--- src/rtl/qbu_tx_dispatch_if.sv ---
// Stream bundle for qbu_tx_dispatch: one input stream and the express
// (emac) and preemptable (pmac) output streams. The signal names match the
// block's port names, so each one reads the same at both ends.
interface qbu_tx_dispatch_if #(
  parameter int DWIDTH = 8
) ();
  localparam int KW = DWIDTH / 8;

  // input stream
  logic [DWIDTH-1:0] i_qbu_tx_axis_data;
  logic [15:0]       i_qbu_tx_axis_user;
  logic [KW-1:0]     i_qbu_tx_axis_keep;
  logic              i_qbu_tx_axis_last;
  logic              i_qbu_tx_axis_valid;
  logic              o_qbu_tx_axis_ready;

  // express output stream
  logic [DWIDTH-1:0] o_emac_axis_data;
  logic [15:0]       o_emac_axis_user;
  logic [KW-1:0]     o_emac_axis_keep;
  logic              o_emac_axis_last;
  logic              o_emac_axis_valid;
  logic              i_emac_axis_ready;

  // preemptable output stream
  logic [DWIDTH-1:0] o_pmac_axis_data;
  logic [15:0]       o_pmac_axis_user;
  logic [KW-1:0]     o_pmac_axis_keep;
  logic              o_pmac_axis_last;
  logic              o_pmac_axis_valid;
  logic              i_pmac_axis_ready;

  // Source side: drives the input stream and the downstream readies.
  modport master (
    output i_qbu_tx_axis_data, i_qbu_tx_axis_user, i_qbu_tx_axis_keep,
    output i_qbu_tx_axis_last, i_qbu_tx_axis_valid,
    input  o_qbu_tx_axis_ready,
    input  o_emac_axis_data, o_emac_axis_user, o_emac_axis_keep,
    input  o_emac_axis_last, o_emac_axis_valid,
    output i_emac_axis_ready,
    input  o_pmac_axis_data, o_pmac_axis_user, o_pmac_axis_keep,
    input  o_pmac_axis_last, o_pmac_axis_valid,
    output i_pmac_axis_ready
  );

  // Dispatcher side.
  modport slave (
    input  i_qbu_tx_axis_data, i_qbu_tx_axis_user, i_qbu_tx_axis_keep,
    input  i_qbu_tx_axis_last, i_qbu_tx_axis_valid,
    output o_qbu_tx_axis_ready,
    output o_emac_axis_data, o_emac_axis_user, o_emac_axis_keep,
    output o_emac_axis_last, o_emac_axis_valid,
    input  i_emac_axis_ready,
    output o_pmac_axis_data, o_pmac_axis_user, o_pmac_axis_keep,
    output o_pmac_axis_last, o_pmac_axis_valid,
    input  i_pmac_axis_ready
  );
endinterface

--- src/rtl/qbu_tx_dispatch.sv ---
// qbu_tx_dispatch: steers each frame of the transmit stream to the express
// (emac) or preemptable (pmac) MAC. The decision is taken on the first beat
// and then held for the whole frame. Each output has a one-entry register
// slice, so a beat appears one cycle after acceptance and runs at full rate.
module qbu_tx_dispatch #(
  parameter int DWIDTH = 8
) (
  input  logic              i_clk,
  input  logic              i_rst,
  qbu_tx_dispatch_if.slave  bus,
  input  logic              i_pmac_en,
  output logic              o_wr_emac_info,
  output logic              o_wr_pmac_info,
  output logic [15:0]       o_emac_frm_cnt,
  output logic [15:0]       o_pmac_frm_cnt
);
  localparam int KW = DWIDTH / 8;

  typedef enum logic [1:0] {
    ST_IDLE = 2'd0,
    ST_EMAC = 2'd1,
    ST_PMAC = 2'd2
  } state_t;

  state_t state_q, state_d;
  state_t sel_s;
  logic   valid_sel_s, ready_sel_s, in_ready_s, accept_s;
  logic   load_e_s, load_p_s;

  logic              e_valid_q, e_valid_d, e_last_q, e_last_d;
  logic [DWIDTH-1:0] e_data_q, e_data_d;
  logic [15:0]       e_user_q, e_user_d;
  logic [KW-1:0]     e_keep_q, e_keep_d;
  logic              p_valid_q, p_valid_d, p_last_q, p_last_d;
  logic [DWIDTH-1:0] p_data_q, p_data_d;
  logic [15:0]       p_user_q, p_user_d;
  logic [KW-1:0]     p_keep_q, p_keep_d;
  logic              e_info_q, e_info_d, p_info_q, p_info_d;
  logic [15:0]       e_cnt_q, e_cnt_d, p_cnt_q, p_cnt_d;

  // Route selection, input handshake and next-state for every register.
  always_comb begin
    if (state_q == ST_IDLE) begin
      if (bus.i_qbu_tx_axis_user[15] || !i_pmac_en) begin
        sel_s = ST_EMAC;
      end else begin
        sel_s = ST_PMAC;
      end
    end else begin
      sel_s = state_q;
    end

    if (sel_s == ST_EMAC) begin
      valid_sel_s = e_valid_q;
      ready_sel_s = bus.i_emac_axis_ready;
    end else begin
      valid_sel_s = p_valid_q;
      ready_sel_s = bus.i_pmac_axis_ready;
    end

    // Ready is forced low while reset is asserted.
    in_ready_s = !i_rst && (!valid_sel_s || ready_sel_s);
    accept_s   = bus.i_qbu_tx_axis_valid && in_ready_s;
    load_e_s   = accept_s && (sel_s == ST_EMAC);
    load_p_s   = accept_s && (sel_s == ST_PMAC);

    state_d   = state_q;
    e_valid_d = e_valid_q;
    e_last_d  = e_last_q;
    e_data_d  = e_data_q;
    e_user_d  = e_user_q;
    e_keep_d  = e_keep_q;
    p_valid_d = p_valid_q;
    p_last_d  = p_last_q;
    p_data_d  = p_data_q;
    p_user_d  = p_user_q;
    p_keep_d  = p_keep_q;
    e_cnt_d   = e_cnt_q;
    p_cnt_d   = p_cnt_q;

    // A frame stays on its channel until its last beat is accepted.
    if (accept_s) begin
      if (bus.i_qbu_tx_axis_last) begin
        state_d = ST_IDLE;
      end else begin
        state_d = sel_s;
      end
    end else begin
      state_d = state_q;
    end

    // Express slice: load on acceptance, otherwise drain when taken.
    if (load_e_s) begin
      e_valid_d = 1'b1;
      e_last_d  = bus.i_qbu_tx_axis_last;
      e_data_d  = bus.i_qbu_tx_axis_data;
      e_user_d  = {1'b0, bus.i_qbu_tx_axis_user[14:0]};
      e_keep_d  = bus.i_qbu_tx_axis_keep;
    end else if (bus.i_emac_axis_ready) begin
      e_valid_d = 1'b0;
    end else begin
      e_valid_d = e_valid_q;
    end

    // Preemptable slice: same policy as the express slice.
    if (load_p_s) begin
      p_valid_d = 1'b1;
      p_last_d  = bus.i_qbu_tx_axis_last;
      p_data_d  = bus.i_qbu_tx_axis_data;
      p_user_d  = {1'b0, bus.i_qbu_tx_axis_user[14:0]};
      p_keep_d  = bus.i_qbu_tx_axis_keep;
    end else if (bus.i_pmac_axis_ready) begin
      p_valid_d = 1'b0;
    end else begin
      p_valid_d = p_valid_q;
    end

    // Frame-start pulses: first beat is the one accepted while IDLE.
    e_info_d = load_e_s && (state_q == ST_IDLE);
    p_info_d = load_p_s && (state_q == ST_IDLE);

    // Frame counters advance on each accepted last beat and wrap naturally.
    if (load_e_s && bus.i_qbu_tx_axis_last) begin
      e_cnt_d = e_cnt_q + 16'd1;
    end else begin
      e_cnt_d = e_cnt_q;
    end
    if (load_p_s && bus.i_qbu_tx_axis_last) begin
      p_cnt_d = p_cnt_q + 16'd1;
    end else begin
      p_cnt_d = p_cnt_q;
    end
  end

  // State, output slices, pulses and counters; synchronous reset clears all.
  always_ff @(posedge i_clk) begin
    if (i_rst) begin
      state_q   <= ST_IDLE;
      e_valid_q <= 1'b0;
      e_last_q  <= 1'b0;
      e_data_q  <= '0;
      e_user_q  <= 16'd0;
      e_keep_q  <= '0;
      p_valid_q <= 1'b0;
      p_last_q  <= 1'b0;
      p_data_q  <= '0;
      p_user_q  <= 16'd0;
      p_keep_q  <= '0;
      e_info_q  <= 1'b0;
      p_info_q  <= 1'b0;
      e_cnt_q   <= 16'd0;
      p_cnt_q   <= 16'd0;
    end else begin
      state_q   <= state_d;
      e_valid_q <= e_valid_d;
      e_last_q  <= e_last_d;
      e_data_q  <= e_data_d;
      e_user_q  <= e_user_d;
      e_keep_q  <= e_keep_d;
      p_valid_q <= p_valid_d;
      p_last_q  <= p_last_d;
      p_data_q  <= p_data_d;
      p_user_q  <= p_user_d;
      p_keep_q  <= p_keep_d;
      e_info_q  <= e_info_d;
      p_info_q  <= p_info_d;
      e_cnt_q   <= e_cnt_d;
      p_cnt_q   <= p_cnt_d;
    end
  end

  assign bus.o_qbu_tx_axis_ready = in_ready_s;
  assign bus.o_emac_axis_valid   = e_valid_q;
  assign bus.o_emac_axis_last    = e_last_q;
  assign bus.o_emac_axis_data    = e_data_q;
  assign bus.o_emac_axis_user    = e_user_q;
  assign bus.o_emac_axis_keep    = e_keep_q;
  assign bus.o_pmac_axis_valid   = p_valid_q;
  assign bus.o_pmac_axis_last    = p_last_q;
  assign bus.o_pmac_axis_data    = p_data_q;
  assign bus.o_pmac_axis_user    = p_user_q;
  assign bus.o_pmac_axis_keep    = p_keep_q;
  assign o_wr_emac_info          = e_info_q;
  assign o_wr_pmac_info          = p_info_q;
  assign o_emac_frm_cnt          = e_cnt_q;
  assign o_pmac_frm_cnt          = p_cnt_q;

endmodule

--- src/flat_wrapper.sv ---
// flat-port wrapper written by rule: the top's interface ports become plain ports
module qbu_tx_dispatch_flat 
#(
  parameter int DWIDTH = 8
)
  (i_clk, i_rst, i_pmac_en, o_wr_emac_info, o_wr_pmac_info, o_emac_frm_cnt, o_pmac_frm_cnt, bus_i_qbu_tx_axis_data, bus_i_qbu_tx_axis_user, bus_i_qbu_tx_axis_keep, bus_i_qbu_tx_axis_last, bus_i_qbu_tx_axis_valid, bus_o_qbu_tx_axis_ready, bus_o_emac_axis_data, bus_o_emac_axis_user, bus_o_emac_axis_keep, bus_o_emac_axis_last, bus_o_emac_axis_valid, bus_i_emac_axis_ready, bus_o_pmac_axis_data, bus_o_pmac_axis_user, bus_o_pmac_axis_keep, bus_o_pmac_axis_last, bus_o_pmac_axis_valid, bus_i_pmac_axis_ready);
  qbu_tx_dispatch_if #(.DWIDTH(DWIDTH)) bus_i ();
  input  logic i_clk;
  input  logic i_rst;
  input  logic i_pmac_en;
  output logic o_wr_emac_info;
  output logic o_wr_pmac_info;
  output logic [15:0] o_emac_frm_cnt;
  output logic [15:0] o_pmac_frm_cnt;
  input wire logic [$bits(bus_i.i_qbu_tx_axis_data)-1:0] bus_i_qbu_tx_axis_data;
  input wire logic [$bits(bus_i.i_qbu_tx_axis_user)-1:0] bus_i_qbu_tx_axis_user;
  input wire logic [$bits(bus_i.i_qbu_tx_axis_keep)-1:0] bus_i_qbu_tx_axis_keep;
  input wire logic [$bits(bus_i.i_qbu_tx_axis_last)-1:0] bus_i_qbu_tx_axis_last;
  input wire logic [$bits(bus_i.i_qbu_tx_axis_valid)-1:0] bus_i_qbu_tx_axis_valid;
  output wire logic [$bits(bus_i.o_qbu_tx_axis_ready)-1:0] bus_o_qbu_tx_axis_ready;
  output wire logic [$bits(bus_i.o_emac_axis_data)-1:0] bus_o_emac_axis_data;
  output wire logic [$bits(bus_i.o_emac_axis_user)-1:0] bus_o_emac_axis_user;
  output wire logic [$bits(bus_i.o_emac_axis_keep)-1:0] bus_o_emac_axis_keep;
  output wire logic [$bits(bus_i.o_emac_axis_last)-1:0] bus_o_emac_axis_last;
  output wire logic [$bits(bus_i.o_emac_axis_valid)-1:0] bus_o_emac_axis_valid;
  input wire logic [$bits(bus_i.i_emac_axis_ready)-1:0] bus_i_emac_axis_ready;
  output wire logic [$bits(bus_i.o_pmac_axis_data)-1:0] bus_o_pmac_axis_data;
  output wire logic [$bits(bus_i.o_pmac_axis_user)-1:0] bus_o_pmac_axis_user;
  output wire logic [$bits(bus_i.o_pmac_axis_keep)-1:0] bus_o_pmac_axis_keep;
  output wire logic [$bits(bus_i.o_pmac_axis_last)-1:0] bus_o_pmac_axis_last;
  output wire logic [$bits(bus_i.o_pmac_axis_valid)-1:0] bus_o_pmac_axis_valid;
  input wire logic [$bits(bus_i.i_pmac_axis_ready)-1:0] bus_i_pmac_axis_ready;
  assign bus_i.i_qbu_tx_axis_data = bus_i_qbu_tx_axis_data;
  assign bus_i.i_qbu_tx_axis_user = bus_i_qbu_tx_axis_user;
  assign bus_i.i_qbu_tx_axis_keep = bus_i_qbu_tx_axis_keep;
  assign bus_i.i_qbu_tx_axis_last = bus_i_qbu_tx_axis_last;
  assign bus_i.i_qbu_tx_axis_valid = bus_i_qbu_tx_axis_valid;
  assign bus_o_qbu_tx_axis_ready = bus_i.o_qbu_tx_axis_ready;
  assign bus_o_emac_axis_data = bus_i.o_emac_axis_data;
  assign bus_o_emac_axis_user = bus_i.o_emac_axis_user;
  assign bus_o_emac_axis_keep = bus_i.o_emac_axis_keep;
  assign bus_o_emac_axis_last = bus_i.o_emac_axis_last;
  assign bus_o_emac_axis_valid = bus_i.o_emac_axis_valid;
  assign bus_i.i_emac_axis_ready = bus_i_emac_axis_ready;
  assign bus_o_pmac_axis_data = bus_i.o_pmac_axis_data;
  assign bus_o_pmac_axis_user = bus_i.o_pmac_axis_user;
  assign bus_o_pmac_axis_keep = bus_i.o_pmac_axis_keep;
  assign bus_o_pmac_axis_last = bus_i.o_pmac_axis_last;
  assign bus_o_pmac_axis_valid = bus_i.o_pmac_axis_valid;
  assign bus_i.i_pmac_axis_ready = bus_i_pmac_axis_ready;
  qbu_tx_dispatch #(.DWIDTH(DWIDTH)) u_core (.i_clk(i_clk), .i_rst(i_rst), .bus(bus_i), .i_pmac_en(i_pmac_en), .o_wr_emac_info(o_wr_emac_info), .o_wr_pmac_info(o_wr_pmac_info), .o_emac_frm_cnt(o_emac_frm_cnt), .o_pmac_frm_cnt(o_pmac_frm_cnt));
endmodule
--- config.mk ---
export PLATFORM = asap7
export DESIGN_NAME = qbu_tx_dispatch_flat
export DESIGN_NICKNAME = d
export VERILOG_FILES = /design/src/rtl/qbu_tx_dispatch_if.sv /design/src/rtl/qbu_tx_dispatch.sv /design/src/flat_wrapper.sv
export SDC_FILE = /design/constraint.sdc
export NUM_CORES = 1
export LEC_CHECK = 0
export BUFFER_PORTS_ARGS = -buffer_cell BUFx4_ASAP7_75t_R
export CAP_MARGIN = 20
export CORE_MARGIN = 2.5
export CORE_UTILIZATION = 58
export CORNER = WC
export CTS_CLUSTER_SIZE = 16
export DETAILED_ROUTE_END_ITERATION = 12
export PLACE_DENSITY_LB_ADDON = 0.3
export SETUP_SLACK_MARGIN = 20.0
export SLEW_MARGIN = 20
export SYNTH_ARGS = -nofsm -noshare
export SYNTH_HDL_FRONTEND = slang
export SYNTH_SLANG_ARGS = --single-unit
--- constraint.sdc ---
# times in ps, capacitances in fF
create_clock -name i_clk -period 740 [get_ports i_clk]
set_clock_uncertainty 20 [all_clocks]
set_input_delay 111 -clock i_clk [delete_from_list [all_inputs] [get_ports i_clk]]
set_output_delay 111 -clock i_clk [all_outputs]
set_load 5 [all_outputs]
==> run summary, run 1 <==
First-pass GRT wire length: 2060 um
CTS tree: built
Total CTS buffers: 9
Setup violators final: 0
Post-synth top area cell: DFFHQNx1
Final GP Congestion: 0.555
CTS resizes: 0
Slew margin rel.: 0.522
Seq/Total Area, Yosys: 0.422
Post-CTS Setup Bufs: 0
Asr flop ratio synth: 0
Core area: 101 um^2
Final Critical Period: 558 ps
Gate Count Post-Synth: 505
Final Hold Vio Count: 0
Area growth syn-to-layout: 17.5%
DR pass1 iterations: 3
Syn Area/Cell: 0.120 um^2
HP Class: in -> reg
Crit end category: register
Max Fclk: 1.79 GHz
# rows: 37
Max VDD drop: 1420 uV
P per Cell Area: 3060 nW/um^2
Routed WL per cell: 2.10 um
Post-CTS Hold Fix Bufs: 0
WL final: 1350 um
Root buffer cell: BUFx2
Largest net degree at the start of global routing: 37
Worst-path fanout max: 26
Worst EP required: 797 ps
Hpwl dp: 1040 um
Top sig layer: M5
Vias per Instance: 6.81
Max Cap Violations: 0
M3 wire length: 580 um
CTS max path bufs: 2
Die height: 15.2 um
Reg clk slew, reported paths: 64 ps
Die X: 15.2 um
GRT Overall Usage: 0.0692
Diodes inserted: 0
Crit start category: register
Outcome: finished clean
Starting Density: 0.599
IO Pins: 121
Netlist area before placement: 60.8 um^2
Final nets: 595
Post-synth top area share: 0.422
M4 WL: 194 um
Crit Path Class: reg -> reg
Final Cycle Share: 0.754
Clock sink count: 88
Layout cell share with drive strength beyond 1: 0.403
Final global-route overflow total: 0
# DRC: 0
Worst-skew pair later-pin latency: 100 ps
Distinct cells, synth: 28
Final design utilization: 0.704
Via count: 4375
Detailed Route Iter0 Violations: 139
Number of global-route vias before repair: 4040
Final Slew Violations: 0
Register bit count reported by yosys: 88
Worst hold path depth: 2
R2R depth: 6
I/O Buffers: 118
Leakage Power: 1080 nW
Unrepaired setup endpoints after global routing: false
Largest cells by area after synthesis: DFFHQNx1 42%, OA211x2 10%, BUFx2 9.7%
Slew @ Worst Pin: 153 ps
Die area: 232 um^2
Setup TNS: 0 ps
Top_reg_cell synth: DFFHQNx1
Routed Antenna Nets: 0
M2 Wirelength: 497 um
Final cell count without fillers: 642
CP arrival: 615 ps
Cell total after placement: 622
Syn. warnings: 1
Max H-tree Level: 3
[per-stage QoR]
stage | hold WS, ps | power (W) | setup slack (ps) | area, um^2
after floorplan | 59.7 | 0.000155 | 219 | 60.8
after global placement | 62.9 | 0.000164 | 134 | 69.5
after detailed placement | 64.9 | 0.000165 | 119 | 69.5
after CTS | 21.8 | 0.000219 | 187 | 71.0
after global routing | 12.8 | 0.000225 | 163 | 71.4
final | 25.5 | 0.000219 | 182 | 71.4
[routing by layer]
metal	global-route usage	vias to the layer above
M1	-	1745
M2	0.145	2257
M3	0.122	302
M4	0.0491	71
M5	0.0259	0
M6	0	0
M7	0	-
[synthesized netlist by cell type, types with 3 or more instances]
cell and n:
INVx1 95, DFFHQNx1 88, BUFx2 81, OA211x2 53
OR3x1 41, AO21x1 34, AND3x1 17, NOR2x1 12
NAND2x1 11, AND2x2 10, OR4x1 10, OAI21x1 8
OR5x1 8, XNOR2x2 8, AND4x1 4, OR2x2 4
AO31x2 3, AOI21x1 3
[power breakdown]
group / internal (W) / switching [W]
clock network: 0.0000231 / 0.0000355
logic: 0.0000181 / 0.0000227
registers: 0.000116 / 0.00000174
[placed cells by master, fill, tap and decap left out, drive strengths merged, types with 8 or more instances in the layout]
cell,synthesis,routed
OR5,9,9
XNOR2,8,8
NOR2,12,12
NAND2,12,12
INV,95,96
AND3,17,17
OR4,12,12
OAI21,8,8
OR3,41,41
DFFHQN,88,88
AND2,10,10
AO21,34,34
BUF,82,143
OA211,53,53
[kinds of logic (layout without fill, tap and decap cells)]
family	Yosys count	after routing	synth area share
compound gates	105	105	0.193
xor+xnor	8	8	0.0211
buf+inv	177	239	0.167
flops	88	88	0.422
other cells	1	2	0.000720
simple gates	126	126	0.196
[state kept, by name, indices dropped and copies added (netlist names), 2 cells and up]
| signal | cells |
|---|---|
| u_core.state_q | 2 |
| u_core.o_pmac_frm_cnt | 16 |
| u_core.bus.o_pmac_axis_data | 8 |
| u_core.bus.o_emac_axis_data | 8 |
| u_core.bus.o_emac_axis_user | 15 |
| u_core.bus.o_pmac_axis_user | 15 |
| u_core.o_emac_frm_cnt | 16 |
[path summary, 6_finish.rpt]
path / startpoint / endpoint / slack, ps
max: u_core.state_q[1] / u_core.bus.o_pmac_axis_user[14] / 182
min: i_rst / u_core.bus.o_pmac_axis_valid / 26
max reg2reg: u_core.state_q[1] / u_core.bus.o_pmac_axis_user[14] / 182
min reg2reg: u_core.o_pmac_frm_cnt[11] / u_core.o_pmac_frm_cnt[11] / 62
[final cells by class]
cell class                 count  area (um^2)
clock buffer                  15         1.40
clock inverter                 1       0.0729
fill                         545         30.0
inverter                      95         4.17
multi-input combinational    239         24.9
sequential                    88         25.7
tap                           74         2.16
tie                            2       0.0875
timing repair buffer         128         12.9
[worst max-delay path: stages (launching register included)]
cell,delay (ps)
DFFHQNx1,115
INVx1,36
AO21x1,55
AND2x2,82
NAND2x1,66
BUFx2,89
OA211x2,61
Power figures use the tool's default switching activity.
==> run 2, diff against run 1 <==
- CORE_UTILIZATION: 58 -> 49
- clock period: 740 -> 505 ps (I/O delays scaled with it)
==> run 2 against run 1 <==
Compared with the run above: flip-flop and latch count unchanged; critical path depth is 1 higher; routed wire length increased by 4.1%; power grew 50%; sequential share of layout area is 0.78 points lower; die area is 12% higher; clock power rose by 58%; largest power group unchanged; worst hold slack got worse by 17 ps; non-clock buffer count increased by 19; global-route usage fell by 0.54 points; final area increased by 2.2%.
==> run summary, run 2 (synthesis results as in run 1) <==
Area growth syn-to-layout: 20.1%
Crit Path Class: reg -> reg
Layout cell share with drive strength beyond 1: 0.422 (+0.0183)
Core area: 120 um^2 (+18%)
Slew margin rel.: 0.334 (-0.187)
Max Cap Violations: 0 (unchanged)
DR pass1 iterations: 4 (+1)
Worst-path fanout max: 23 (-12%)
Detailed Route Iter0 Violations: 135 (-2.9%)
HP Class: in -> reg
M3 wire length: 582 um (+0.34%)
Total CTS buffers: 9 (unchanged)
CP arrival: 542 ps (-72 ps)
# rows: 40 (+8.1%)
CTS tree: built
Filler cell count: 629 (+15%)
Placed Area: 71.2 um^2 (+2.5%)
Via count: 4444 (+1.6%)
P per Cell Area: 4490 nW/um^2 (+47%)
Crit end category: register
Vias per Instance: 6.67 (-2.1%)
Slew @ Worst Pin: 213 ps (+60.0 ps)
Final Slew Violations: 0 (unchanged)
Final Hold Vio Count: 0 (unchanged)
Die X: 16.1 um (+5.9%)
Multi-input gate area: 24.9 um^2 (unchanged)
CTS resizes: 0 (unchanged)
Reg clk slew, reported paths: 39 ps (-25 ps)
Worst-skew pair later-pin latency: 93 ps (-7 ps)
First-pass GRT wire length: 2140 um (+3.9%)
Post-CTS Hold Fix Bufs: 0 (unchanged)
Final nets: 614 (+3.2%)
Commonest cells after routing, fill and taps aside: 127 x BUFx4, 94 x INVx1, 88 x DFFHQNx1, 53 x OA211x2, 41 x OR3x1
Hpwl dp: 1070 um (+2.6%)
# DRC: 0 (unchanged)
Starting Density: 0.508 (-0.0909)
Root buffer cell: BUFx4
Routed WL per cell: 2.10 um (+0.34%)
Setup violators final: 0 (unchanged)
M2 Wirelength: 545 um (+9.7%)
Final Cycle Share: 0.941 (+0.187)
Number of global-route vias before repair: 4071 (+0.77%)
Largest net degree at the start of global routing: 65 (+76%)
Clock sink count: 88 (unchanged)
Max VDD drop: 3430 uV (+140%)
Max Fclk: 2.10 GHz (+17%)
Final Critical Period: 475 ps (-82.7 ps)
Leakage Power: 1100 nW (+2.5%)
Final cell count without fillers: 666 (+3.7%)
Worst EP required: 572 ps (-225 ps)
I/O Buffers: 118 (unchanged)
Crit start category: register
Register area: 25.7 um^2 (unchanged)
Die height: 16.1 um (+5.9%)
Unrepaired setup endpoints after global routing: true
Final global-route overflow total: 0 (unchanged)
CTS max path bufs: 2 (unchanged)
Cell total after placement: 649 (+4.3%)
Outcome: finished clean
Max H-tree Level: 3 (unchanged)
Routed Antenna Nets: 0 (unchanged)
Die area: 260 um^2 (+12%)
Final GP Congestion: 0.526 (-5.3%)
Commonest non-fill, non-tap cell in the layout: BUFx4
WL final: 1400 um (+4.1%)
Diodes inserted: 0 (unchanged)
GRT Overall Usage: 0.0637 (-0.00544)
Final Cell Area: 73.0 um^2 (+2.2%)
M4 WL: 192 um (-1.0%)
IO Pins: 121 (unchanged)
-- run 2: cell count changes in the layout (fill, tap and decap cells not counted), sizes merged --
| cell | delta |
|---|---|
| INV | +1 |
| BUF | +17 |
-- run 2: final cells by class --
class                      count  share of cell area
timing repair buffer         147               0.195
tie                            2             0.00120
multi-input combinational    239               0.342
inverter                      95              0.0571
clock buffer                  13              0.0196
clock inverter                 2             0.00200
sequential                    88               0.352
tap                           80              0.0320
-- run 2: through the flow --
step	power [W]	hold WS, ps	setup WS [ps]	setup TNS [ps]	utilization
6_report	0.000328	8.75	29.7	0	0.610
4_1_cts	0.000330	4.73	22.6	0	0.609
3_5_place_dp	0.000242	64.7	37.8	0	0.596
3_3_place_gp	0.000242	64.8	44.0	0	0.596
2_1_floorplan	0.000227	59.7	-6.62	-6.62	-
5_1_grt	0.000337	1.65	15.4	0	0.610
-- run 2: what timing repair did --
action,4_1_cts,5_1_grt
hold endpoints to repair,0,0
setup endpoints to repair,0,1
setup buffers,0,2
-- run 2: worst max-delay path, cell delays in order (launching register included) --
cell and delay [ps]:
DFFHQNx1 101, BUFx3 42, OAI21x1 13, AO31x2 88, OR2x2 60, INVx1 17
BUFx2 56, OA211x2 64
-- run 2: metal layers --
metal,up-vias,GRT usage,share of wire
M5,0,0.0297,0.058
M6,0,0,0
M7,-,0,0
M4,69,0.0429,0.14
M2,2294,0.136,0.39
M1,1782,-,-
M3,299,0.107,0.42
-- run 2: path summary, 6_finish.rpt --
check / from / endpoint / slack (ps) / cells after the start
worst max-delay path: u_core.state_q[1] / u_core.bus.o_emac_axis_data[2] / 30 / 7
worst min register to register: u_core.o_pmac_frm_cnt[11] / u_core.o_pmac_frm_cnt[11] / 64 / 1
worst max register to register: u_core.state_q[1] / u_core.bus.o_emac_axis_data[2] / 30 / 7
worst min-delay path: bus_i_emac_axis_ready / u_core.bus.o_emac_axis_valid / 9 / 3
-- run 2: power breakdown --
part	total [W]	internal (W)	switching (W)
combinational	0.0000621	0.0000273	0.0000340
sequential	0.000173	0.000171	0.00000210
clock	0.0000925	0.0000400	0.0000525
